The PDK used here is IHP SG13G2 with a modified .lib file: the timing, capacitance and power values were changed, while the .lef, .gds and wire RC files are unchanged. All results below are for the modified .lib, and differ from what the original PDK gives.

==> src/rtl/m6502_pkg.sv <==
// m6502_pkg -- shared definitions for the 6502 ALU-group sequencer.
//
// Contents:
//   state_t          sequencer states (DEC_ADJ is only reachable when the
//                    M6502_DECIMAL_EN macro is defined)
//   ALU_ADC          ALU operation code {aaa, cc} for ADC
//   CC_ALU           opcode[1:0] group code of the ALU instruction group
//   MODE_*           addressing-mode encodings of opcode[4:2]
//   is_legal_op()    true for the opcodes this release executes
package m6502_pkg;

    typedef enum logic [2:0] {
        ST_IDLE,
        ST_FETCH_OP,
        ST_FETCH_LO,
        ST_FETCH_HI,
        ST_READ_DATA,
        ST_EXEC,
        ST_DEC_ADJ
    } state_t;

    localparam logic [4:0] ALU_ADC  = 5'b01101;
    localparam logic [1:0] CC_ALU   = 2'b01;

    localparam logic [2:0] MODE_ZP  = 3'b001;
    localparam logic [2:0] MODE_IMM = 3'b010;
    localparam logic [2:0] MODE_ABS = 3'b011;

    // ADC in immediate, zero-page or absolute mode; everything else halts.
    function automatic logic is_legal_op(input logic [7:0] op);
        logic mode_ok;
        mode_ok = (op[4:2] == MODE_IMM) || (op[4:2] == MODE_ZP) || (op[4:2] == MODE_ABS);
        return (op[1:0] == CC_ALU) && (op[7:5] == ALU_ADC[4:2]) && mode_ok;
    endfunction

endpackage

==> src/rtl/m6502_bcd_adjust.sv <==
// m6502_bcd_adjust -- combinational decimal correction of a binary ADC sum.
//
// Ports:
//   sum         in  8  binary sum produced by the ALU
//   half_carry  in  1  carry out of the low nibble of the binary add
//   carry       in  1  carry out of the binary add
//   result      out 8  BCD-corrected sum
//   carry_out   out 1  decimal carry (set when the high nibble is corrected)
//
// Only instantiated when M6502_DECIMAL_EN is defined.
module m6502_bcd_adjust (
    input  logic [7:0] sum,
    input  logic       half_carry,
    input  logic       carry,
    output logic [7:0] result,
    output logic       carry_out
);

    logic       lo_fix;
    logic       hi_fix;
    logic [8:0] lo_fixed;

    always_comb begin
        lo_fix   = half_carry || (sum[3:0] > 4'd9);
        lo_fixed = {1'b0, sum} + (lo_fix ? 9'h006 : 9'h000);
        // The high-nibble test looks at the nibble after the low correction,
        // so a low-nibble ripple (e.g. 9A -> A0) is caught here.
        hi_fix    = carry || lo_fixed[8] || (lo_fixed[7:4] > 4'd9);
        result    = lo_fixed[7:0] + (hi_fix ? 8'h60 : 8'h00);
        carry_out = hi_fix;
    end

endmodule

==> src/rtl/m6502_alu_sequencer.sv <==
// m6502_alu_sequencer -- fetch/execute sequencer for the 6502 ALU group.
//
// Fetches an opcode and its operand bytes over a byte-wide read port,
// drives an external ALU in EXEC and retires the sum into A and C/Z/N/V.
// Only ADC immediate/zero-page/absolute is executed; any other opcode sets
// the sticky halted flag.
//
// Configuration macro: M6502_DECIMAL_EN -- when defined, d_flag high adds a
// DEC_ADJ cycle that BCD-corrects A and C (Z/N/V keep binary values).
//
// Ports:
//   clk, reset               clock; synchronous active-high reset
//   run                      start the next instruction (sampled in IDLE)
//   mem_addr/mem_rd          read request, held until mem_ready
//   mem_rdata/mem_ready      read data and its completion strobe
//   alu_operand1/2           A and M, valid in EXEC only (0 otherwise)
//   alu_carry_in             C flag, valid in EXEC only
//   alu_operation            {opcode[7:5], opcode[1:0]}, valid in EXEC only
//   alu_result/carry_out     ALU sum and carry
//   d_flag                   decimal mode (used only with M6502_DECIMAL_EN)
//   a_out, flag_c/z/n/v      accumulator and status flags
//   pc_out                   program counter
//   instr_done               one-cycle pulse in the retiring state
//   halted                   sticky illegal-opcode indicator
module m6502_alu_sequencer
    import m6502_pkg::*;
#(
    parameter logic [15:0] RESET_PC = 16'h0200
) (
    input  logic        clk,
    input  logic        reset,
    input  logic        run,
    output logic [15:0] mem_addr,
    output logic        mem_rd,
    input  logic [7:0]  mem_rdata,
    input  logic        mem_ready,
    output logic [7:0]  alu_operand1,
    output logic [7:0]  alu_operand2,
    output logic        alu_carry_in,
    output logic [4:0]  alu_operation,
    input  logic [7:0]  alu_result,
    input  logic        alu_carry_out,
    input  logic        d_flag,
    output logic [7:0]  a_out,
    output logic        flag_c,
    output logic        flag_z,
    output logic        flag_n,
    output logic        flag_v,
    output logic [15:0] pc_out,
    output logic        instr_done,
    output logic        halted
);

    state_t      state, state_next;
    logic [15:0] pc;
    logic [15:0] ea;
    logic [7:0]  acc;
    logic [7:0]  m_reg;
    logic [7:0]  opcode;

`ifdef M6502_DECIMAL_EN
    logic       half_c;
    logic [4:0] lo_sum;
    logic [7:0] bcd_result;
    logic       bcd_carry;

    assign lo_sum = {1'b0, acc[3:0]} + {1'b0, m_reg[3:0]} + {4'd0, flag_c};

    m6502_bcd_adjust u_bcd_adjust (
        .sum        (acc),
        .half_carry (half_c),
        .carry      (flag_c),
        .result     (bcd_result),
        .carry_out  (bcd_carry)
    );
`else
    logic unused_d_flag;
    assign unused_d_flag = d_flag;
`endif

    // Next state and Moore outputs.
    // NOTE: every signal written here gets a default first so no path
    // leaves it unassigned, which would otherwise infer a latch.
    always_comb begin
        state_next    = state;
        mem_rd        = 1'b0;
        mem_addr      = pc;
        instr_done    = 1'b0;
        alu_operand1  = 8'h00;
        alu_operand2  = 8'h00;
        alu_carry_in  = 1'b0;
        alu_operation = 5'b00000;

        case (state)
            ST_IDLE: begin
                if (run && !halted) state_next = ST_FETCH_OP;
            end
            ST_FETCH_OP: begin
                mem_rd = 1'b1;
                if (mem_ready) state_next = is_legal_op(mem_rdata) ? ST_FETCH_LO : ST_IDLE;
            end
            ST_FETCH_LO: begin
                mem_rd = 1'b1;
                if (mem_ready) begin
                    case (opcode[4:2])
                        MODE_IMM: state_next = ST_EXEC;
                        MODE_ZP:  state_next = ST_READ_DATA;
                        default:  state_next = ST_FETCH_HI;
                    endcase
                end
            end
            ST_FETCH_HI: begin
                mem_rd = 1'b1;
                if (mem_ready) state_next = ST_READ_DATA;
            end
            ST_READ_DATA: begin
                mem_rd   = 1'b1;
                mem_addr = ea;
                if (mem_ready) state_next = ST_EXEC;
            end
            ST_EXEC: begin
                alu_operand1  = acc;
                alu_operand2  = m_reg;
                alu_carry_in  = flag_c;
                alu_operation = {opcode[7:5], opcode[1:0]};
`ifdef M6502_DECIMAL_EN
                state_next = d_flag ? ST_DEC_ADJ : ST_IDLE;
                instr_done = !d_flag;
`else
                state_next = ST_IDLE;
                instr_done = 1'b1;
`endif
            end
`ifdef M6502_DECIMAL_EN
            ST_DEC_ADJ: begin
                state_next = ST_IDLE;
                instr_done = 1'b1;
            end
`endif
            default: state_next = ST_IDLE;
        endcase
    end

    // State and architectural registers.
    // NOTE: sequential state uses non-blocking assignments so every register
    // samples the pre-edge values (V below relies on the old A).
    always_ff @(posedge clk) begin
        if (reset) begin
            state  <= ST_IDLE;
            pc     <= RESET_PC;
            ea     <= 16'h0000;
            acc    <= 8'h00;
            m_reg  <= 8'h00;
            opcode <= 8'h00;
            flag_c <= 1'b0;
            flag_z <= 1'b0;
            flag_n <= 1'b0;
            flag_v <= 1'b0;
            halted <= 1'b0;
`ifdef M6502_DECIMAL_EN
            half_c <= 1'b0;
`endif
        end else begin
            state <= state_next;
            case (state)
                ST_FETCH_OP: if (mem_ready) begin
                    pc     <= pc + 16'd1;
                    opcode <= mem_rdata;
                    if (!is_legal_op(mem_rdata)) halted <= 1'b1;
                end
                ST_FETCH_LO: if (mem_ready) begin
                    // Low byte is both the immediate operand and the
                    // zero-page / absolute address low byte.
                    pc    <= pc + 16'd1;
                    m_reg <= mem_rdata;
                    ea    <= {8'h00, mem_rdata};
                end
                ST_FETCH_HI: if (mem_ready) begin
                    pc        <= pc + 16'd1;
                    ea[15:8]  <= mem_rdata;
                end
                ST_READ_DATA: if (mem_ready) begin
                    m_reg <= mem_rdata;
                end
                ST_EXEC: begin
                    acc    <= alu_result;
                    flag_c <= alu_carry_out;
                    flag_z <= (alu_result == 8'h00);
                    flag_n <= alu_result[7];
                    flag_v <= (acc[7] == m_reg[7]) && (alu_result[7] != acc[7]);
`ifdef M6502_DECIMAL_EN
                    half_c <= lo_sum[4];
`endif
                end
`ifdef M6502_DECIMAL_EN
                ST_DEC_ADJ: begin
                    acc    <= bcd_result;
                    flag_c <= bcd_carry;
                end
`endif
                default: ;
            endcase
        end
    end

    assign a_out  = acc;
    assign pc_out = pc;

endmodule

==> config.mk <==
export PLATFORM = ihp-sg13g2
export DESIGN_NAME = m6502_alu_sequencer
export DESIGN_NICKNAME = d
export VERILOG_FILES = /design/src/rtl/m6502_pkg.sv /design/src/rtl/m6502_bcd_adjust.sv /design/src/rtl/m6502_alu_sequencer.sv
export SDC_FILE = /design/constraint.sdc
export NUM_CORES = 1
export LEC_CHECK = 0
export CORE_MARGIN = 22
export CORE_UTILIZATION = 60
export DETAILED_ROUTE_END_ITERATION = 12
export DONT_BUFFER_PORTS = 1
export GPL_TIMING_DRIVEN = 0
export LIB_FILES = /design/modified/sg13g2_stdcell_typ_1p20V_25C.lib
export PLACE_DENSITY_LB_ADDON = 0.12
export SLEW_MARGIN = 0
export SYNTH_ARGS = -nofsm -noshare
export SYNTH_HDL_FRONTEND = slang
export SYNTH_SLANG_ARGS = --single-unit
==> constraint.sdc <==
create_clock -name clk -period 2.6 [get_ports clk]
set_input_delay 0 -clock clk [delete_from_list [all_inputs] [get_ports clk]]
set_output_delay 0 -clock clk [all_outputs]
set_load 0.01 [all_outputs]
==> ihp-sg13g2_excerpts/config.mk <==
# Excerpt of ihp-sg13g2/config.mk
# A value set with ?= is a default, which the design's own settings replace.
export DONT_USE_CELLS += \
sg13g2_lgcp_1 \
sg13g2_sighold \
sg13g2_slgcp_1 \
sg13g2_dfrbp_2
export IO_PLACER_V ?= Metal2
export IO_PLACER_H ?= Metal3
export CORE_MARGIN ?= 17.5
export PLACE_DENSITY ?= 0.65
export MIN_ROUTING_LAYER    ?= Metal2
export MAX_ROUTING_LAYER    ?= Metal5
==> ihp-sg13g2_excerpts/tech.lef <==
# Excerpt of ihp-sg13g2/lef/sg13g2_tech.lef
LAYER Metal1
  TYPE ROUTING ;
  DIRECTION HORIZONTAL ;
  PITCH 0.42 ;
  WIDTH 0.16 ;
END Metal1
LAYER Metal2
  TYPE ROUTING ;
  DIRECTION VERTICAL ;
  PITCH 0.48 ;
  WIDTH 0.20 ;
END Metal2
LAYER Metal3
  TYPE ROUTING ;
  DIRECTION HORIZONTAL ;
  PITCH 0.42 ;
  WIDTH 0.20 ;
END Metal3
LAYER Metal4
  TYPE ROUTING ;
  DIRECTION VERTICAL ;
  PITCH 0.48 ;
  WIDTH 0.20 ;
END Metal4
LAYER Metal5
  TYPE ROUTING ;
  DIRECTION HORIZONTAL ;
  PITCH 0.42 ;
  WIDTH 0.20 ;
END Metal5
# Excerpt of ihp-sg13g2/lef/sg13g2_stdcell.lef
SITE CoreSite
  CLASS CORE ;
  SIZE 0.48 BY 3.78 ;
END CoreSite
==> ihp-sg13g2_excerpts/setRC.tcl <==
# Excerpt of ihp-sg13g2/setRC.tcl
# Resistance in kohm and capacitance in pF, per um of wire. Final timing uses extracted values instead.
set_layer_rc -layer Metal2 -resistance 2.53519E-03 -capacitance 1.69121E-04
set_layer_rc -layer Metal3 -resistance 1.54329E-03 -capacitance 1.82832E-04
set_layer_rc -layer Metal4 -resistance 6.31424E-04 -capacitance 1.66454E-04
set_layer_rc -layer Metal5 -resistance 6.84051E-04 -capacitance 8.57431E-05
set_wire_rc -signal -resistance 2.07259E-03 -capacitance 1.73072E-04
set_wire_rc -clock -resistance 2.48603E-03 -capacitance 1.44812E-04
==> ihp-sg13g2_excerpts/modified/cells.lib <==
/* modified .lib (not the original values) */
/* Excerpt of the modified library that the flow read. Cells: for some kinds of gate, the type with
   the most instances after synthesis of the first run. Some cells of the worst setup path after
   synthesis of the first run are included. Delay tables are given for some arcs of that path, cut
   to the rows and columns near its slews and loads. Where several tables fit an arc's edges, the
   slowest sets its delay; tables that set no delay on this path are left out. The other tables are
   samples, cut to their first index points. Other cells, attributes and tables are omitted. */
/* /design/modified/sg13g2_stdcell_typ_1p20V_25C.lib (modified) */
library (sg13g2_stdcell_typ_1p20V_25C) {
  delay_model : table_lookup;
  capacitive_load_unit (1,pf);
  leakage_power_unit : "1pW";
  time_unit : "1ns";
  voltage_unit : "1V";
  input_threshold_pct_fall : 50;
  input_threshold_pct_rise : 50;
  nom_voltage : 1.2;
  output_threshold_pct_fall : 50;
  output_threshold_pct_rise : 50;
  slew_lower_threshold_pct_fall : 20;
  slew_lower_threshold_pct_rise : 20;
  slew_upper_threshold_pct_fall : 80;
  slew_upper_threshold_pct_rise : 80;
  power_lut_template (POWER_7x7ds1) {
    variable_1 : input_transition_time;
    variable_2 : total_output_net_capacitance;
  }
  lu_table_template (TIMING_DELAY_7x7ds1) {
    variable_1 : input_net_transition;
    variable_2 : total_output_net_capacitance;
  }
  power_lut_template (passive_POWER_7x1ds1) {
    variable_1 : input_transition_time;
  }
  cell (sg13g2_a21oi_1) {
    area : 9.072;
    cell_leakage_power : 81.2787;
    pin (Y) {
      direction : "output";
      function : "!((A1*A2)+B1)";
      timing () {
        related_pin : "A1";
        timing_sense : negative_unate;
        timing_type : combinational;
        cell_rise (TIMING_DELAY_7x7ds1) {
          index_1 ("0.0186, 0.0966");
          index_2 ("0.001, 0.0234");
          values ( \
            "0.0764636, 0.291286", \
            "0.118416, 0.344194" \
          );
        }
      }
    }
    pin (A1) {
      direction : "input";
      capacitance : 0.00244128;
      rise_capacitance : 0.0024186;
      fall_capacitance : 0.00246396;
    }
    pin (A2) {
      direction : "input";
      capacitance : 0.00247009;
      rise_capacitance : 0.00250761;
      fall_capacitance : 0.00243256;
    }
    pin (B1) {
      direction : "input";
      capacitance : 0.00233141;
      rise_capacitance : 0.00238853;
      fall_capacitance : 0.00227431;
    }
  }
  cell (sg13g2_and2_1) {
    area : 9.072;
    cell_leakage_power : 70.1811;
    pin (X) {
      direction : "output";
      function : "(A*B)";
    }
    pin (A) {
      direction : "input";
      capacitance : 0.00264426;
      rise_capacitance : 0.00264614;
      fall_capacitance : 0.00264237;
    }
    pin (B) {
      direction : "input";
      capacitance : 0.00263756;
      rise_capacitance : 0.00269308;
      fall_capacitance : 0.00258205;
    }
  }
  cell (sg13g2_and4_1) {
    area : 14.5152;
    pin (X) {
      direction : "output";
      function : "(A*B*C*D)";
      timing () {
        related_pin : "B";
        timing_sense : positive_unate;
        timing_type : combinational;
        cell_rise (TIMING_DELAY_7x7ds1) {
          index_1 ("0.0186, 0.0966");
          index_2 ("0.001, 0.0234, 0.039");
          values ( \
            "0.151824, 0.250848, 0.304358", \
            "0.186885, 0.286249, 0.34032" \
          );
        }
      }
    }
    pin (A) {
      direction : "input";
      capacitance : 0.00246456;
      rise_capacitance : 0.00245066;
      fall_capacitance : 0.00247847;
    }
    pin (B) {
      direction : "input";
      capacitance : 0.00259562;
      rise_capacitance : 0.00263147;
      fall_capacitance : 0.00255976;
    }
    pin (C) {
      direction : "input";
      capacitance : 0.00259084;
      rise_capacitance : 0.00263637;
      fall_capacitance : 0.00254531;
    }
    pin (D) {
      direction : "input";
      capacitance : 0.00259912;
      rise_capacitance : 0.00265446;
      fall_capacitance : 0.00254376;
    }
  }
  cell (sg13g2_buf_1) {
    area : 7.2576;
    cell_leakage_power : 61.7775;
    pin (X) {
      direction : "output";
      function : "A";
    }
    pin (A) {
      direction : "input";
      capacitance : 0.00190125;
      rise_capacitance : 0.00192589;
      fall_capacitance : 0.0018766;
    }
  }
  cell (sg13g2_buf_8) {
    area : 23.5872;
    pin (X) {
      direction : "output";
      function : "A";
      timing () {
        related_pin : "A";
        timing_sense : positive_unate;
        timing_type : combinational;
        cell_rise (TIMING_DELAY_7x7ds1) {
          index_1 ("0.0966, 0.174");
          index_2 ("0.001, 0.1872");
          values ( \
            "0.144265, 0.25825", \
            "0.182145, 0.299154" \
          );
        }
      }
    }
    pin (A) {
      direction : "input";
      capacitance : 0.00719526;
      rise_capacitance : 0.00731543;
      fall_capacitance : 0.00707508;
    }
  }
  cell (sg13g2_dfrbpq_1) {
    area : 48.9888;
    cell_leakage_power : 372.677;
    pin (Q) {
      direction : "output";
      function : "IQ";
      timing () {
        related_pin : "CLK";
        timing_sense : non_unate;
        timing_type : rising_edge;
        cell_rise (TIMING_DELAY_7x7ds1) {
          index_1 ("0.0186, 0.0966");
          index_2 ("0.001, 0.0234");
          values ( \
            "0.256352, 0.363352", \
            "0.317968, 0.425911" \
          );
        }
      }
    }
    pin (CLK) {
      direction : "input";
      capacitance : 0.00243732;
      rise_capacitance : 0.00261303;
      fall_capacitance : 0.00223232;
      internal_power () {
        rise_power (passive_POWER_7x1ds1) {
          index_1 ("0.0186, 0.0966");
          values ( \
            "0.01889, 0.0182295" \
          );
        }
      }
    }
    pin (D) {
      direction : "input";
      capacitance : 0.00124927;
      rise_capacitance : 0.00124039;
      fall_capacitance : 0.00125815;
    }
    pin (RESET_B) {
      direction : "input";
      capacitance : 0.00447626;
      rise_capacitance : 0.004485;
      fall_capacitance : 0.00446897;
    }
    ff (IQ,IQN) {
      clear : "RESET_B'";
      clocked_on : "CLK";
      next_state : "D";
    }
  }
  cell (sg13g2_inv_1) {
    area : 5.4432;
    cell_leakage_power : 53.5527;
    pin (Y) {
      direction : "output";
      function : "!(A)";
      timing () {
        related_pin : "A";
        timing_sense : negative_unate;
        timing_type : combinational;
        cell_rise (TIMING_DELAY_7x7ds1) {
          index_1 ("0.0186, 0.0966, 0.174");
          index_2 ("0.001, 0.0234");
          values ( \
            "0.0324922, 0.134137", \
            "0.0629368, 0.201259", \
            "0.0781457, 0.254427" \
          );
        }
      }
    }
    pin (A) {
      direction : "input";
      capacitance : 0.0031542;
      rise_capacitance : 0.00321112;
      fall_capacitance : 0.00309728;
    }
  }
  cell (sg13g2_mux2_1) {
    area : 18.144;
    cell_leakage_power : 140.413;
    pin (X) {
      direction : "output";
      function : "(!S*A0)+(S*A1)";
      timing () {
        related_pin : "S";
        timing_sense : negative_unate;
        timing_type : combinational;
        when : "(A0 * !A1)";
        cell_fall (TIMING_DELAY_7x7ds1) {
          index_1 ("0.0966, 0.174, 0.3294");
          index_2 ("0.001, 0.0234");
          values ( \
            "0.257988, 0.356995", \
            "0.289899, 0.38873", \
            "0.335673, 0.434644" \
          );
        }
      }
      internal_power () {
        related_pin : "S";
        rise_power (POWER_7x7ds1) {
          index_1 ("0.0186, 0.0966, 0.174");
          index_2 ("0.001, 0.0234");
          values ( \
            "0.0135244, 0.0140915", \
            "0.0133883, 0.0139266", \
            "0.0133418, 0.0137746" \
          );
        }
      }
    }
    pin (A0) {
      direction : "input";
      capacitance : 0.00328105;
      rise_capacitance : 0.00333115;
      fall_capacitance : 0.00323093;
    }
    pin (A1) {
      direction : "input";
      capacitance : 0.00340384;
      rise_capacitance : 0.00345374;
      fall_capacitance : 0.00335394;
    }
    pin (S) {
      direction : "input";
      capacitance : 0.00595937;
      rise_capacitance : 0.00601398;
      fall_capacitance : 0.00590476;
    }
  }
  cell (sg13g2_nand2_1) {
    area : 7.2576;
    cell_leakage_power : 72.3086;
    pin (Y) {
      direction : "output";
      function : "!(A*B)";
      internal_power () {
        related_pin : "B";
        rise_power (POWER_7x7ds1) {
          index_1 ("0.0186, 0.0966, 0.174");
          index_2 ("0.001, 0.0234, 0.039");
          values ( \
            "0.00281968, 0.00303295, 0.00299727", \
            "0.00259917, 0.00283617, 0.00284369", \
            "0.00276733, 0.00274703, 0.00280067" \
          );
        }
      }
    }
    pin (A) {
      direction : "input";
      capacitance : 0.00277049;
      rise_capacitance : 0.00281053;
      fall_capacitance : 0.00273045;
    }
    pin (B) {
      direction : "input";
      capacitance : 0.002859;
      rise_capacitance : 0.00297219;
      fall_capacitance : 0.00274579;
    }
  }
  cell (sg13g2_nand3_1) {
    area : 9.072;
    pin (Y) {
      direction : "output";
      function : "!(A*B*C)";
      timing () {
        related_pin : "C";
        timing_sense : negative_unate;
        timing_type : combinational;
        cell_fall (TIMING_DELAY_7x7ds1) {
          index_1 ("0.0186, 0.0966");
          index_2 ("0.001, 0.0234");
          values ( \
            "0.110873, 0.373475", \
            "0.160812, 0.4341" \
          );
        }
      }
    }
    pin (A) {
      direction : "input";
      capacitance : 0.00276458;
      rise_capacitance : 0.00279911;
      fall_capacitance : 0.00273005;
    }
    pin (B) {
      direction : "input";
      capacitance : 0.00288911;
      rise_capacitance : 0.00299031;
      fall_capacitance : 0.00278791;
    }
    pin (C) {
      direction : "input";
      capacitance : 0.00286;
      rise_capacitance : 0.00297624;
      fall_capacitance : 0.00274377;
    }
  }
  cell (sg13g2_nor2_1) {
    area : 7.2576;
    cell_leakage_power : 67.168;
    pin (Y) {
      direction : "output";
      function : "!(A+B)";
    }
    pin (A) {
      direction : "input";
      capacitance : 0.00249336;
      rise_capacitance : 0.00246999;
      fall_capacitance : 0.00251673;
    }
    pin (B) {
      direction : "input";
      capacitance : 0.00239363;
      rise_capacitance : 0.00245407;
      fall_capacitance : 0.00233318;
    }
  }
  cell (sg13g2_nor4_1) {
    area : 10.8864;
    pin (Y) {
      direction : "output";
      function : "!(A+B+C+D)";
      timing () {
        related_pin : "D";
        timing_sense : negative_unate;
        timing_type : combinational;
        cell_rise (TIMING_DELAY_7x7ds1) {
          index_1 ("0.0966, 0.174, 0.3294, 0.6408");
          index_2 ("0.001, 0.0234");
          values ( \
            "0.134994, 0.516286", \
            "0.161779, 0.554499", \
            "0.200543, 0.635817", \
            "0.25659, 0.780809" \
          );
        }
      }
    }
    pin (A) {
      direction : "input";
      capacitance : 0.00244913;
      rise_capacitance : 0.00242097;
      fall_capacitance : 0.00247729;
    }
    pin (B) {
      direction : "input";
      capacitance : 0.00246246;
      rise_capacitance : 0.00245497;
      fall_capacitance : 0.00246994;
    }
    pin (C) {
      direction : "input";
      capacitance : 0.00243731;
      rise_capacitance : 0.00244866;
      fall_capacitance : 0.00242595;
    }
    pin (D) {
      direction : "input";
      capacitance : 0.00232272;
      rise_capacitance : 0.00239806;
      fall_capacitance : 0.0022474;
    }
  }
  cell (sg13g2_o21ai_1) {
    area : 9.072;
    cell_leakage_power : 50.656;
    pin (Y) {
      direction : "output";
      function : "!((A1+A2)*B1)";
      timing () {
        related_pin : "A1";
        timing_sense : negative_unate;
        timing_type : combinational;
        cell_rise (TIMING_DELAY_7x7ds1) {
          index_1 ("0.0186, 0.0966, 0.174");
          index_2 ("0.001, 0.0234");
          values ( \
            "0.100262, 0.33544", \
            "0.143022, 0.384048", \
            "0.170826, 0.425647" \
          );
        }
      }
    }
    pin (A1) {
      direction : "input";
      capacitance : 0.00256238;
      rise_capacitance : 0.00263278;
      fall_capacitance : 0.00249198;
    }
    pin (A2) {
      direction : "input";
      capacitance : 0.00253886;
      rise_capacitance : 0.00268093;
      fall_capacitance : 0.00239678;
    }
    pin (B1) {
      direction : "input";
      capacitance : 0.00243932;
      rise_capacitance : 0.00250771;
      fall_capacitance : 0.00237093;
    }
  }
  cell (sg13g2_or3_1) {
    area : 12.7008;
    cell_leakage_power : 101.196;
    pin (X) {
      direction : "output";
      function : "(A+B+C)";
      timing () {
        related_pin : "A";
        timing_sense : positive_unate;
        timing_type : combinational;
        cell_rise (TIMING_DELAY_7x7ds1) {
          index_1 ("0.0186, 0.0966");
          index_2 ("0.001, 0.0234");
          values ( \
            "0.0703665, 0.144095", \
            "0.114932, 0.18909" \
          );
        }
      }
    }
    pin (A) {
      direction : "input";
      capacitance : 0.00204944;
      rise_capacitance : 0.0020578;
      fall_capacitance : 0.00204109;
    }
    pin (B) {
      direction : "input";
      capacitance : 0.00199683;
      rise_capacitance : 0.00202586;
      fall_capacitance : 0.0019678;
    }
    pin (C) {
      direction : "input";
      capacitance : 0.00189843;
      rise_capacitance : 0.00197452;
      fall_capacitance : 0.00182236;
    }
  }
  cell (sg13g2_tiehi) {
    area : 7.2576;
    cell_leakage_power : 37.1623;
    pin (L_HI) {
      direction : "output";
      function : "1";
    }
  }
  cell (sg13g2_xor2_1) {
    area : 14.5152;
    cell_leakage_power : 77.6231;
    pin (X) {
      direction : "output";
      function : "(A^B)";
      timing () {
        related_pin : "A";
        timing_sense : non_unate;
        timing_type : combinational;
        cell_rise (TIMING_DELAY_7x7ds1) {
          index_1 ("0.0186, 0.0966, 0.174");
          index_2 ("0.001, 0.0234, 0.039");
          values ( \
            "0.0728205, 0.236427, 0.348481", \
            "0.108301, 0.277471, 0.389889", \
            "0.130014, 0.312021, 0.425381" \
          );
        }
      }
    }
    pin (A) {
      direction : "input";
      capacitance : 0.00499838;
      rise_capacitance : 0.00505788;
      fall_capacitance : 0.00493889;
    }
    pin (B) {
      direction : "input";
      capacitance : 0.00446798;
      rise_capacitance : 0.00453859;
      fall_capacitance : 0.00439737;
    }
  }
}
The following results are with the modified .lib, not the original.
# Word-level counts from Yosys, hierarchy flattened
# Index checks and enable logic that the tools add are counted.
# classes
addsub	1
n_eq_ne	19
muxes	18
bitwise_logic	1
n_reduce_logical	20
# op_table
cell	count
$mux W16	2
$mux W8	3
$eq A3 B2 Y1 const B	6
$add A16 B1 Y16 const B	1
$pmux W8 S2	1
$mux W3	5
$pmux W3 S5	1
$ne A2 B2 Y1 const B	5
$eq A3 B1 Y1 const B	3
$logic_not A8 Y1	1
$reduce_and A2 Y1	4
$eq A3 B3 Y1 const B	2
$pmux W3 S2	1
$reduce_and A3 Y1	2
$mux W5	1
$reduce_and A5 Y1	1
$logic_and A1 B1 Y1	4
$reduce_or A4 Y1	1
$logic_not A3 Y1	1
$mux W1	3
$reduce_or A3 Y1	1
$eq A2 B1 Y1 const B	1
$logic_or A1 B1 Y1	2
$mux W2	1
other kinds (6)	6
# totals
reg_bits	64
input_bits	22
out_inout_bits	69
elab_cells	71

# Longest topological paths before layout
# Gate-level depths: netlist of the first run.
# depth
depth_word	7
mapped_depth	7
ltp_nobuf	5

# Worst setup path after synthesis of the first run
# Ideal clock, no wire load.
# synth_path
path_kind	reg-to-reg
from	reg pc[6], in the netlist pc_out[6]
to	reg pc[15], in the netlist pc_out[15]
setup_time_ns	0.209
t_arrival_ns	1.636
required_ns	2.391
setup_slack_ns	0.755
stages_incl_launch_ff	6
path_buffers	1
period_less_slack_ns	1.845
path_cell_list	dfrbpq_1 buf_8 and4_1 nand3_1 nor4_1 mux2_1
# synth_via
elab_chain_len	1
# synth_rtl
item	line_no	source
start: declaration	m6502_alu_sequencer.sv:55	logic [15:0] pc;
start signal: assignment	m6502_alu_sequencer.sv:167	pc <= pc + 16'd1;
start signal: assignment	m6502_alu_sequencer.sv:174	pc <= pc + 16'd1;
start signal: assignment	m6502_alu_sequencer.sv:179	pc <= pc + 16'd1;
$add A16 B1 Y16	m6502_alu_sequencer.sv:167, m6502_alu_sequencer.sv:174, m6502_alu_sequencer.sv:179	
# No other way between the ends.
# A chain may end at the register's enable or synchronous reset.

# Final worst setup path of the first run
# layout_path
from	reg state[1]
to	out mem_addr[13]
# layout_via
elab_chain_len	2
# layout_rtl
item	line_no	source
start: declaration	m6502_alu_sequencer.sv:54	state_t state, state_next;
start signal: assignment	m6502_alu_sequencer.sv:164	state <= state_next;
$eq A3 B3 Y1	m6502_alu_sequencer.sv:94	case (state)
$mux W16	m6502_alu_sequencer.sv:94	
end: declaration	m6502_alu_sequencer.sv:33	output logic [15:0] mem_addr,
# No other way between the ends.

# Cells and area after synthesis of the first run, for the excerpt's cell types
# synth_cells_by_type
cell	count	total_area_um2
nand2_1	68	493.5
dfrbpq_1	63	3086.3
a21oi_1	41	372.0
mux2_1	28	508.0
and2_1	26	235.9
nor2_1	20	145.2
nand3_1	14	127.0
buf_1	14	101.6
o21ai_1	7	63.5
inv_1	6	32.7
xor2_1	5	72.6
nor4_1	5	54.4
buf_8	4	94.3
and4_1	3	43.5
or3_1	3	38.1
tiehi	1	7.3
other types (19)	51	571.5
total	359	6047.3

# Cell delays on the worst setup path before layout of the first run
# Ideal clock, no wire load.
# synth_path_start
path_kind	reg-to-reg
launch_clock_arrival_ns	0.0000
# synth_arcs
cell	pins	edge_in_out	in_slew_ns	fanout	load_cap_pF	cell_delay_ns	t_out_ns
dfrbpq_1	CLK to Q	rise to rise	0.0000	2	0.0173	0.3194	0.3194
buf_8	A to X	rise to rise	0.1308	7	0.0228	0.1745	0.4940
and4_1	B to X	rise to rise	0.0464	3	0.0089	0.1994	0.6933
nand3_1	C to Y	rise to fall	0.0755	5	0.0156	0.3236	1.0169
nor4_1	D to Y	fall to rise	0.3254	1	0.0060	0.2968	1.3136
mux2_1	S to X	rise to fall	0.2818	1	0.0013	0.3228	1.6364
# synth_capture
t_arrival_ns	1.6364
required_ns	2.3910
setup_slack_ns	0.7546

The following results are with the modified .lib, not the original.
==> impl_metrics.toml, run 1 <==
[floorplanning]
die_h_um = 144
die_x_um = 144
ios = 91
die_area_um2 = 20800
core_um2 = 9810
taps = 0
start_util = 0.616
num_rows = 26

[synthesis]
synth_area_per_cell_um2 = 16.8
synthCells = 359
synth_area_um2 = 6050
yosysUniqueCellTypes = 35
synth_top_flop_cell = "dfrbpq_1"
ys_seq_elements = 63
synth_comb_area_leader = "simple AND/OR/NAND/NOR gates"
yosysWarningCount = 1
synth-simple-area-share = 0.249
synth_xor_area_frac = 0.0216
yosys-mux-area-fraction = 0.0873
seq_area_frac_synth = 0.510
synth_compound_area_frac = 0.0780

[power_and_ir_drop]
p_int_mw = 2.91
ir_drop_v = 0.00463
combPwrFrac = 0.030
netSwitchingFraction = 0.0915
clkPwrFrac = 0.269
total_leakage_power_nw = 124
p_sw_mw = 0.293
p_seq_frac = 0.701
p_per_area_nw_per_um2 = 432

[placement]
numPortBuffers = 0
dpl.cell_count = 441
place_ws_ns = -0.252
gp_congestion = 0.551
dp_hpwl_mm = 10.1

[clock_network]
cts_tree = "built"
htree_levels = 4
clk_pin_slew_ns = 0.05
clk_path_buf_depth = 2
clock-sinks = 63
cts_root_buf = "buf_4"
cts_inserted_buffers = 17
clock_latency_ns = 0.51

[critical_path]
critPathLaunchType = "flop"
arrival_ns = 2.40
required_ns = 2.60
path_class = "reg2out"
cp_max_fo = 8
end_kind = "primary output"

[routing]
wl_mm = 13.4
drt-wirelength-per-cell_um = 27.7
vias_per_cell = 5.81
drt-initial-drc-count = 183
drtPass1Iterations = 4
via_count = 2800
antenna_left = 0
drc_errors = 0

[outcome]
violations = "max-fanout violations"
outcome = "finished with violations"

[finish]
fill_cells = 435
final_cell_mix = "nand2_1 (68), dfrbpq_1 (63), tiehi (63)"
layout_commonest_cell = "nand2_1"
diodes = 0
area_delta_synth_final_pct = 22.9
instances_no_fill = 482
nets = 505
layout-drive-gt1-share = 0.0934

[sta]
maxSlewHeadroom = 0.814
drv_fanout = 1
hold_violations = 0
rsz0062_at_grt = "false"
final-max-slew-violation-count = 0
tightest_slew_ns = 0.465
fmax_mhz = 417
period_share = 0.922
setup_violations = 0
setup_slack_ns = 0.203
skew_ns = 0.00659
fin_crit_ns = 2.40

[global_routing]
grt_use_total = 0.0886
grt_pass1_wl_mm = 20.3
grt_pass1_vias = 2877
grt_max_degree = 17
antenna_found_initial = 0
gr-total-overflow = 0

[run]
maxCapViolCount = 0

[hold_path]
worstHoldPathType = "in2reg"
==> cell families after synthesis <==
family,after synthesis
XOR/XNOR,9
multiplexers,29
flip-flops,63
AND/OR/NAND/NOR,174
buffers and inverters,32
other,1
AO/OA/AOI/OAI,51
==> worst max-delay path: stages, from the launching register on <==
cell      delay, ns
dfrbpq_1       0.33
buf_8          0.15
nor2_1         0.10
nand2_1        0.13
buf_2          0.27
buf_4          0.26
buf_2          0.28
mux2_1         0.37
==> layout make-up <==
class | count | area, um^2 | share of cell area
sequential | 63 | 3090 | 0.415
multi-input combinational | 263 | 2650 | 0.357
timing repair buffer | 43 | 521 | 0.0701
tie | 63 | 457 | 0.0615
clock buffer | 18 | 401 | 0.0540
buffer | 25 | 276 | 0.0371
inverter | 7 | 39.9 | 0.00537
==> cells in the mapped netlist (4+ instances only) <==
cell / instances / share of area
nand2_1: 68 / 0.082
dfrbpq_1: 63 / 0.51
a21oi_1: 41 / 0.062
mux2_1: 28 / 0.084
and2_1: 26 / 0.039
nor2_1: 20 / 0.024
nor2b_1: 15 / 0.023
buf_1: 14 / 0.017
nand3_1: 14 / 0.021
o21ai_1: 7 / 0.011
inv_1: 6 / 0.0054
nor4_1: 5 / 0.0090
xor2_1: 5 / 0.012
buf_2: 4 / 0.0060
buf_8: 4 / 0.016
nand3b_1: 4 / 0.0084
xnor2_1: 4 / 0.0096
==> power by group through the flow <==
stage | combinational (mW) | clock, mW | sequential (mW)
2_1_floorplan | 0.0448 | 0 | 2.28
3_3_place_gp | 0.0546 | 0 | 2.28
3_5_place_dp | 0.0607 | 0 | 2.28
4_1_cts | 0.0924 | 0.876 | 2.25
5_1_grt | 0.104 | 0.919 | 2.24
6_report | 0.0954 | 0.864 | 2.25
==> timing repair <==
item,4_1_cts,5_1_grt
endpoints found under the setup margin,13,23
hold buffers,20,0
hold endpoints to repair,49,0
pin swaps,1,2
setup buffers,2,1
gates resized for setup,3,7
==> stage by stage <==
| stage | util | cell area [um^2] | TNS [ns] | hold slack [ns] | power, mW |
|---|---|---|---|---|---|
| 6_report | 0.757 | 7430 | 0 | 0.0224 | 3.21 |
| 3_3_place_gp | 0.662 | 6500 | 0 | 0.198 | 2.34 |
| 3_5_place_dp | 0.677 | 6640 | -0.891 | 0.211 | 2.34 |
| 4_1_cts | 0.753 | 7390 | 0 | 0.00830 | 3.21 |
| 5_1_grt | 0.757 | 7430 | 0 | 0.0221 | 3.27 |
| 2_1_floorplan | - | 6500 | 0 | 0.194 | 2.33 |
==> metal layers <==
layer	track usage	wire length, um	vias to the layer above
Metal5	0	0	-
Metal3	0.137	5950	54
Metal4	0	288	0
Metal1	-	-	1430
Metal2	0.229	7120	1316
==> path summary, 6_finish.rpt <==
check	start	slack (ns)	cells past startpoint	endpoint
worst max register to register	state[2]	0.24	10	pc_out[13]
worst max-delay path	state[1]	0.20	7	mem_addr[13]
worst min register to register	ea[12]	0.55	2	ea[12]
worst min-delay path	mem_ready	0.02	5	pc_out[0]
Power figures use the tool's default switching activity.
==> run 2, diff against run 1 <==
--- a/config.mk
+++ b/config.mk
@@ -5,8 +5,10 @@
 export SDC_FILE = /design/constraint.sdc
 export NUM_CORES = 1
 export LEC_CHECK = 0
+export CELL_PAD_IN_SITES_DETAIL_PLACEMENT = 0
+export CELL_PAD_IN_SITES_GLOBAL_PLACEMENT = 1
 export CORE_MARGIN = 22
-export CORE_UTILIZATION = 60
+export CORE_UTILIZATION = 53
 export DETAILED_ROUTE_END_ITERATION = 12
 export DONT_BUFFER_PORTS = 1
 export GPL_TIMING_DRIVEN = 0
The following results are with the modified .lib, not the original.
==> run 2 against run 1 <==
Fmax down 2.1%. The run still ends with max-fanout violations unresolved. Non-clock buffer count down 2. Combinational power down 0.4%. Flip-flop and latch count unchanged. Wire length down 0.69%. Clock power up 0.5%. Sequential power about the same. Highest routed layer unchanged. Global-route usage down 0.50 points. Critical path depth up 4. Register-to-register slack worse by 0.09 ns. Clock skew down 0.0038 ns. Sequential share of layout area up 0.14 points.
==> impl_metrics.toml, run 2 (same netlist as run 1, synthesis figures left out) <==
[outcome]
outcome = "finished with violations"
violations = "max-fanout violations"

[critical_path]
end_kind = "flop"
cp_max_fo = 8
path_class = "reg2reg"
required_ns = 2.91
critPathLaunchType = "flop"
rrSetupSlack_ns = 0.15
arrival_ns = 2.76

[finish]
instances_no_fill = 480
seqCellArea_um2 = 3090
diodes = 0
area_delta_synth_final_pct = 22.4
multiInputGateArea_um2 = 2640
layout-drive-gt1-share = 0.0917
fill_cells = 559
layout_commonest_cell = "nand2_1"
nets = 503
final_cell_mix = "nand2_1 (68), dfrbpq_1 (63), tiehi (63)"

[sta]
period_share = 0.942
fin_crit_ns = 2.45
tns_ns = 0
hold_violations = 0
drv_fanout = 1
setup_violations = 0
skew_ns = 0.00276
maxSlewHeadroom = 0.818
tightest_slew_ns = 0.455
rsz0062_at_grt = "false"
setup_slack_ns = 0.151
fmax_mhz = 408
final-max-slew-violation-count = 0
worst_hold_slack_ns = 0.0442

[floorplanning]
start_util = 0.536
core_um2 = 11300
ios = 91
die_area_um2 = 22700
num_rows = 28
taps = 0
die_x_um = 151
die_h_um = 151

[clock_network]
htree_levels = 4
cts_tree = "built"
clk_pin_slew_ns = 0.05
clk_path_buf_depth = 2
cts_inserted_buffers = 17
clock-sinks = 63
cts_root_buf = "buf_4"
clock_latency_ns = 0.51

[routing]
antenna_left = 0
drt-wirelength-per-cell_um = 27.6
vias_per_cell = 5.66
wl_mm = 13.3
drc_errors = 0
via_count = 2715
drtPass1Iterations = 4
drt-initial-drc-count = 138

[power_and_ir_drop]
p_per_area_nw_per_um2 = 433
total_leakage_power_nw = 184
ir_drop_v = 0.00647
total_power_mw = 3.21

[placement]
numPortBuffers = 0
place_ws_ns = -0.320
dp_hpwl_mm = 10.2
dpl.cell_count = 441
gp_congestion = 0.525

[run]
maxCapViolCount = 0

[global_routing]
antenna_found_initial = 0
gr-total-overflow = 0
grt_max_degree = 17
grt_pass1_wl_mm = 20.2
grt_pass1_vias = 2835
grt_use_total = 0.0836

[hold_path]
worstHoldPathType = "in2reg"
==> run 2: changes by cell type in the layout (fill, tap and decap cells not counted) <==
cell,delta
buf_1,-2
nor4_1,+1
nor4_2,-1
==> run 2: path summary, 6_finish.rpt <==
path,startpoint,end,depth (start not counted)
worst max-delay path,state[2],pc_out[14],11
worst max register to register,state[2],pc_out[14],11
worst min-delay path,mem_ready,ea[8],4
worst min register to register,opcode[7],opcode[7],2
==> run 2: final cells by class <==
type                            instances  share of cell area
Tie cell                               63              0.0617
Clock buffer                           18              0.0542
Sequential cell                        63               0.417
Multi-Input combinational cell        263               0.356
Timing Repair Buffer                   41              0.0676
Inverter                                7             0.00539
Buffer                                 25              0.0380
==> run 2: per-stage QoR <==
stage	cell area [um^2]	util
CTS	7380	0.655
global placement	6500	0.576
finish	7400	0.657
floorplan	6500	-
detailed placement	6640	0.589
global route	7400	0.657
==> run 2: timing repair <==
item / 4_1_cts / 5_1_grt
hold buffers: 20 / 0
setup buffers: 1 / 0
setup endpoints to repair: 14 / 27
endpoints found under the hold margin: 50 / 0
gates resized for setup: 4 / 5
pin swaps: 1 / 1
==> run 2: metal layers <==
layer / routed length [um] / global-route usage / vias to the layer above
Metal1: - / - / 1435
Metal2: 7210 / 0.212 / 1244
Metal3: 5920 / 0.132 / 36
Metal4: 137 / 0 / 0
Metal5: 0 / 0 / -
==> run 2: critical path: stages, from the launching register on <==
cell	delay, ns
dfrbpq_1	0.31
buf_8	0.13
buf_2	0.19
nor2b_2	0.12
buf_8	0.15
buf_4	0.18
nand4_1	0.20
buf_1	0.18
buf_4	0.15
buf_4	0.16
nor3_2	0.16
mux2_1	0.31
==> run 2: power by group <==
part | total [mW] | internal [mW] | switching, mW
registers | 2.25 | 2.24 | 0.00539
clock network | 0.868 | 0.625 | 0.242
logic | 0.0950 | 0.0459 | 0.0491
==> run 3, diff against run 2 <==
--- a/config.mk
+++ b/config.mk
@@ -8,7 +8,7 @@
 export CELL_PAD_IN_SITES_DETAIL_PLACEMENT = 0
 export CELL_PAD_IN_SITES_GLOBAL_PLACEMENT = 1
 export CORE_MARGIN = 22
-export CORE_UTILIZATION = 53
+export CORE_UTILIZATION = 49
 export DETAILED_ROUTE_END_ITERATION = 12
 export DONT_BUFFER_PORTS = 1
 export GPL_TIMING_DRIVEN = 0
==> constraint.sdc (replaced) <==
create_clock -name clk -period 2.5 [get_ports clk]
set_input_delay 0 -clock clk [delete_from_list [all_inputs] [get_ports clk]]
set_output_delay 0 -clock clk [all_outputs]
set_load 0.01 [all_outputs]
The following results are with the modified .lib, not the original.
==> run 3 against run 2 <==
The run still ends with max-fanout violations unresolved. Via count rose by 2.3%. Combinational power rose by 5%. Clock-buffer cell count did not move. Power rose by 4.3%. Clock power rose by 4.8%. Final area rose by 0.44%. Worst hold slack got worse by 0.0066 ns. Largest cell class unchanged.
==> impl_metrics.toml, run 3 (same netlist as run 1, synthesis figures left out) <==
[clock_network]
clock-sinks = 63
cts_root_buf = "buf_4"
htree_levels = 4
clk_path_buf_depth = 2
clock_latency_ns = 0.52
clk_pin_slew_ns = 0.05
cts_inserted_buffers = 17
cts_tree = "built"

[finish]
instances_no_fill = 481
layout-drive-gt1-share = 0.0998
area_delta_synth_final_pct = 23.0
final_cell_mix = "nand2_1 (68), tiehi (63), dfrbpq_1 (62)"
fin_util = 0.612
seqCellArea_um2 = 3090
diodes = 0
multiInputGateArea_um2 = 2640
nets = 504
fill_cells = 666
layout_commonest_cell = "nand2_1"

[run]
maxCapViolCount = 0

[sta]
worst_hold_slack_ns = 0.0376
fin_crit_ns = 2.38
setup_violations = 0
maxSlewHeadroom = 0.817
tns_ns = 0
tightest_slew_ns = 0.459
period_share = 0.953
skew_ns = 0.00910
hold_violations = 0
drv_fanout = 1
final-max-slew-violation-count = 0
fmax_mhz = 420
rsz0062_at_grt = "false"

[power_and_ir_drop]
p_per_area_nw_per_um2 = 450
total_leakage_power_nw = 212
ir_drop_v = 0.00971

[global_routing]
antenna_found_initial = 0
grt_pass1_vias = 2848
grt_use_total = 0.0794
grt_max_degree = 17
gr-total-overflow = 0
grt_pass1_wl_mm = 20.7

[routing]
via_count = 2777
vias_per_cell = 5.77
drt-initial-drc-count = 134
antenna_left = 0
drt-wirelength-per-cell_um = 27.9
drtPass1Iterations = 4
wl_mm = 13.4
drc_errors = 0

[floorplanning]
die_x_um = 155
die_h_um = 155
taps = 0
num_rows = 29
die_area_um2 = 24100
core_um2 = 12200
ios = 91
start_util = 0.498

[placement]
numPortBuffers = 0
gp_congestion = 0.519
dp_hpwl_mm = 10.5
dpl.cell_count = 441

[critical_path]
rr_worst_depth = 11
path_class = "reg2reg"
end_kind = "flop"
critPathLaunchType = "flop"
required_ns = 2.82
arrival_ns = 2.70
cp_max_fo = 8

[hold_path]
whs_path_depth = 4
worstHoldPathType = "in2reg"

[outcome]
violations = "max-fanout violations"
outcome = "finished with violations"
[run 3: cell count changes in the layout (fill, tap and decap cells not counted), sizes merged]
cell,before,now
buf,64,65
[run 3: critical path, cell delays in order (launching register included)]
cell	delay, ns
dfrbpq_1	0.31
buf_8	0.13
buf_4	0.15
nor2b_2	0.09
buf_8	0.14
buf_4	0.18
nand4_1	0.22
buf_2	0.20
buf_4	0.13
buf_4	0.15
nor3_2	0.16
mux2_1	0.31
[run 3: cell type report]
cell class	count	share of cell area
flip-flops and latches	63	0.415
multi-input cells	263	0.355
repair buffers	42	0.0710
tie cells	63	0.0615
clock buffers	18	0.0539
plain buffers	25	0.0378
inverters	7	0.00537
[run 3: report_power, final]
part	internal [mW]	switching [mW]
clock network	0.651	0.258
logic	0.0483	0.0518
registers	2.33	0.00578
[run 3: final timing paths]
path	from	endpoint	slack (ns)
hold reg to reg	ea[0]	ea[0]	0.55
hold / removal	mem_ready	ea[9]	0.04
setup / recovery	state[2]	pc_out[13]	0.12
setup reg to reg	state[2]	pc_out[13]	0.12
[run 3: metal layers]
layer | global-route usage | up-vias | wire, um
Metal5 | 0 | - | 0
Metal4 | 0 | 0 | 120
Metal3 | 0.121 | 38 | 5890
Metal2 | 0.208 | 1301 | 7420
Metal1 | - | 1438 | -
[run 3: repair_timing]
| action | CTS | global route |
|---|---|---|
| hold endpoints to repair | 51 | 0 |
| endpoints found under the setup margin | 30 | 38 |
| gates resized for setup | 6 | 10 |
| hold buffers | 20 | 0 |
| pin swaps | 1 | 1 |
| setup buffers | 1 | 1 |
[run 3: stage by stage]
| step | setup WS (ns) | instance area (um^2) | total power [mW] |
|---|---|---|---|
| floorplan | 0.655 | 6500 | 2.42 |
| detailed placement | -0.395 | 6640 | 2.44 |
| global route | 0.00234 | 7440 | 3.41 |
| global placement | 0.404 | 6500 | 2.43 |
| CTS | -0.0133 | 7390 | 3.36 |
| finish | 0.118 | 7440 | 3.35 |
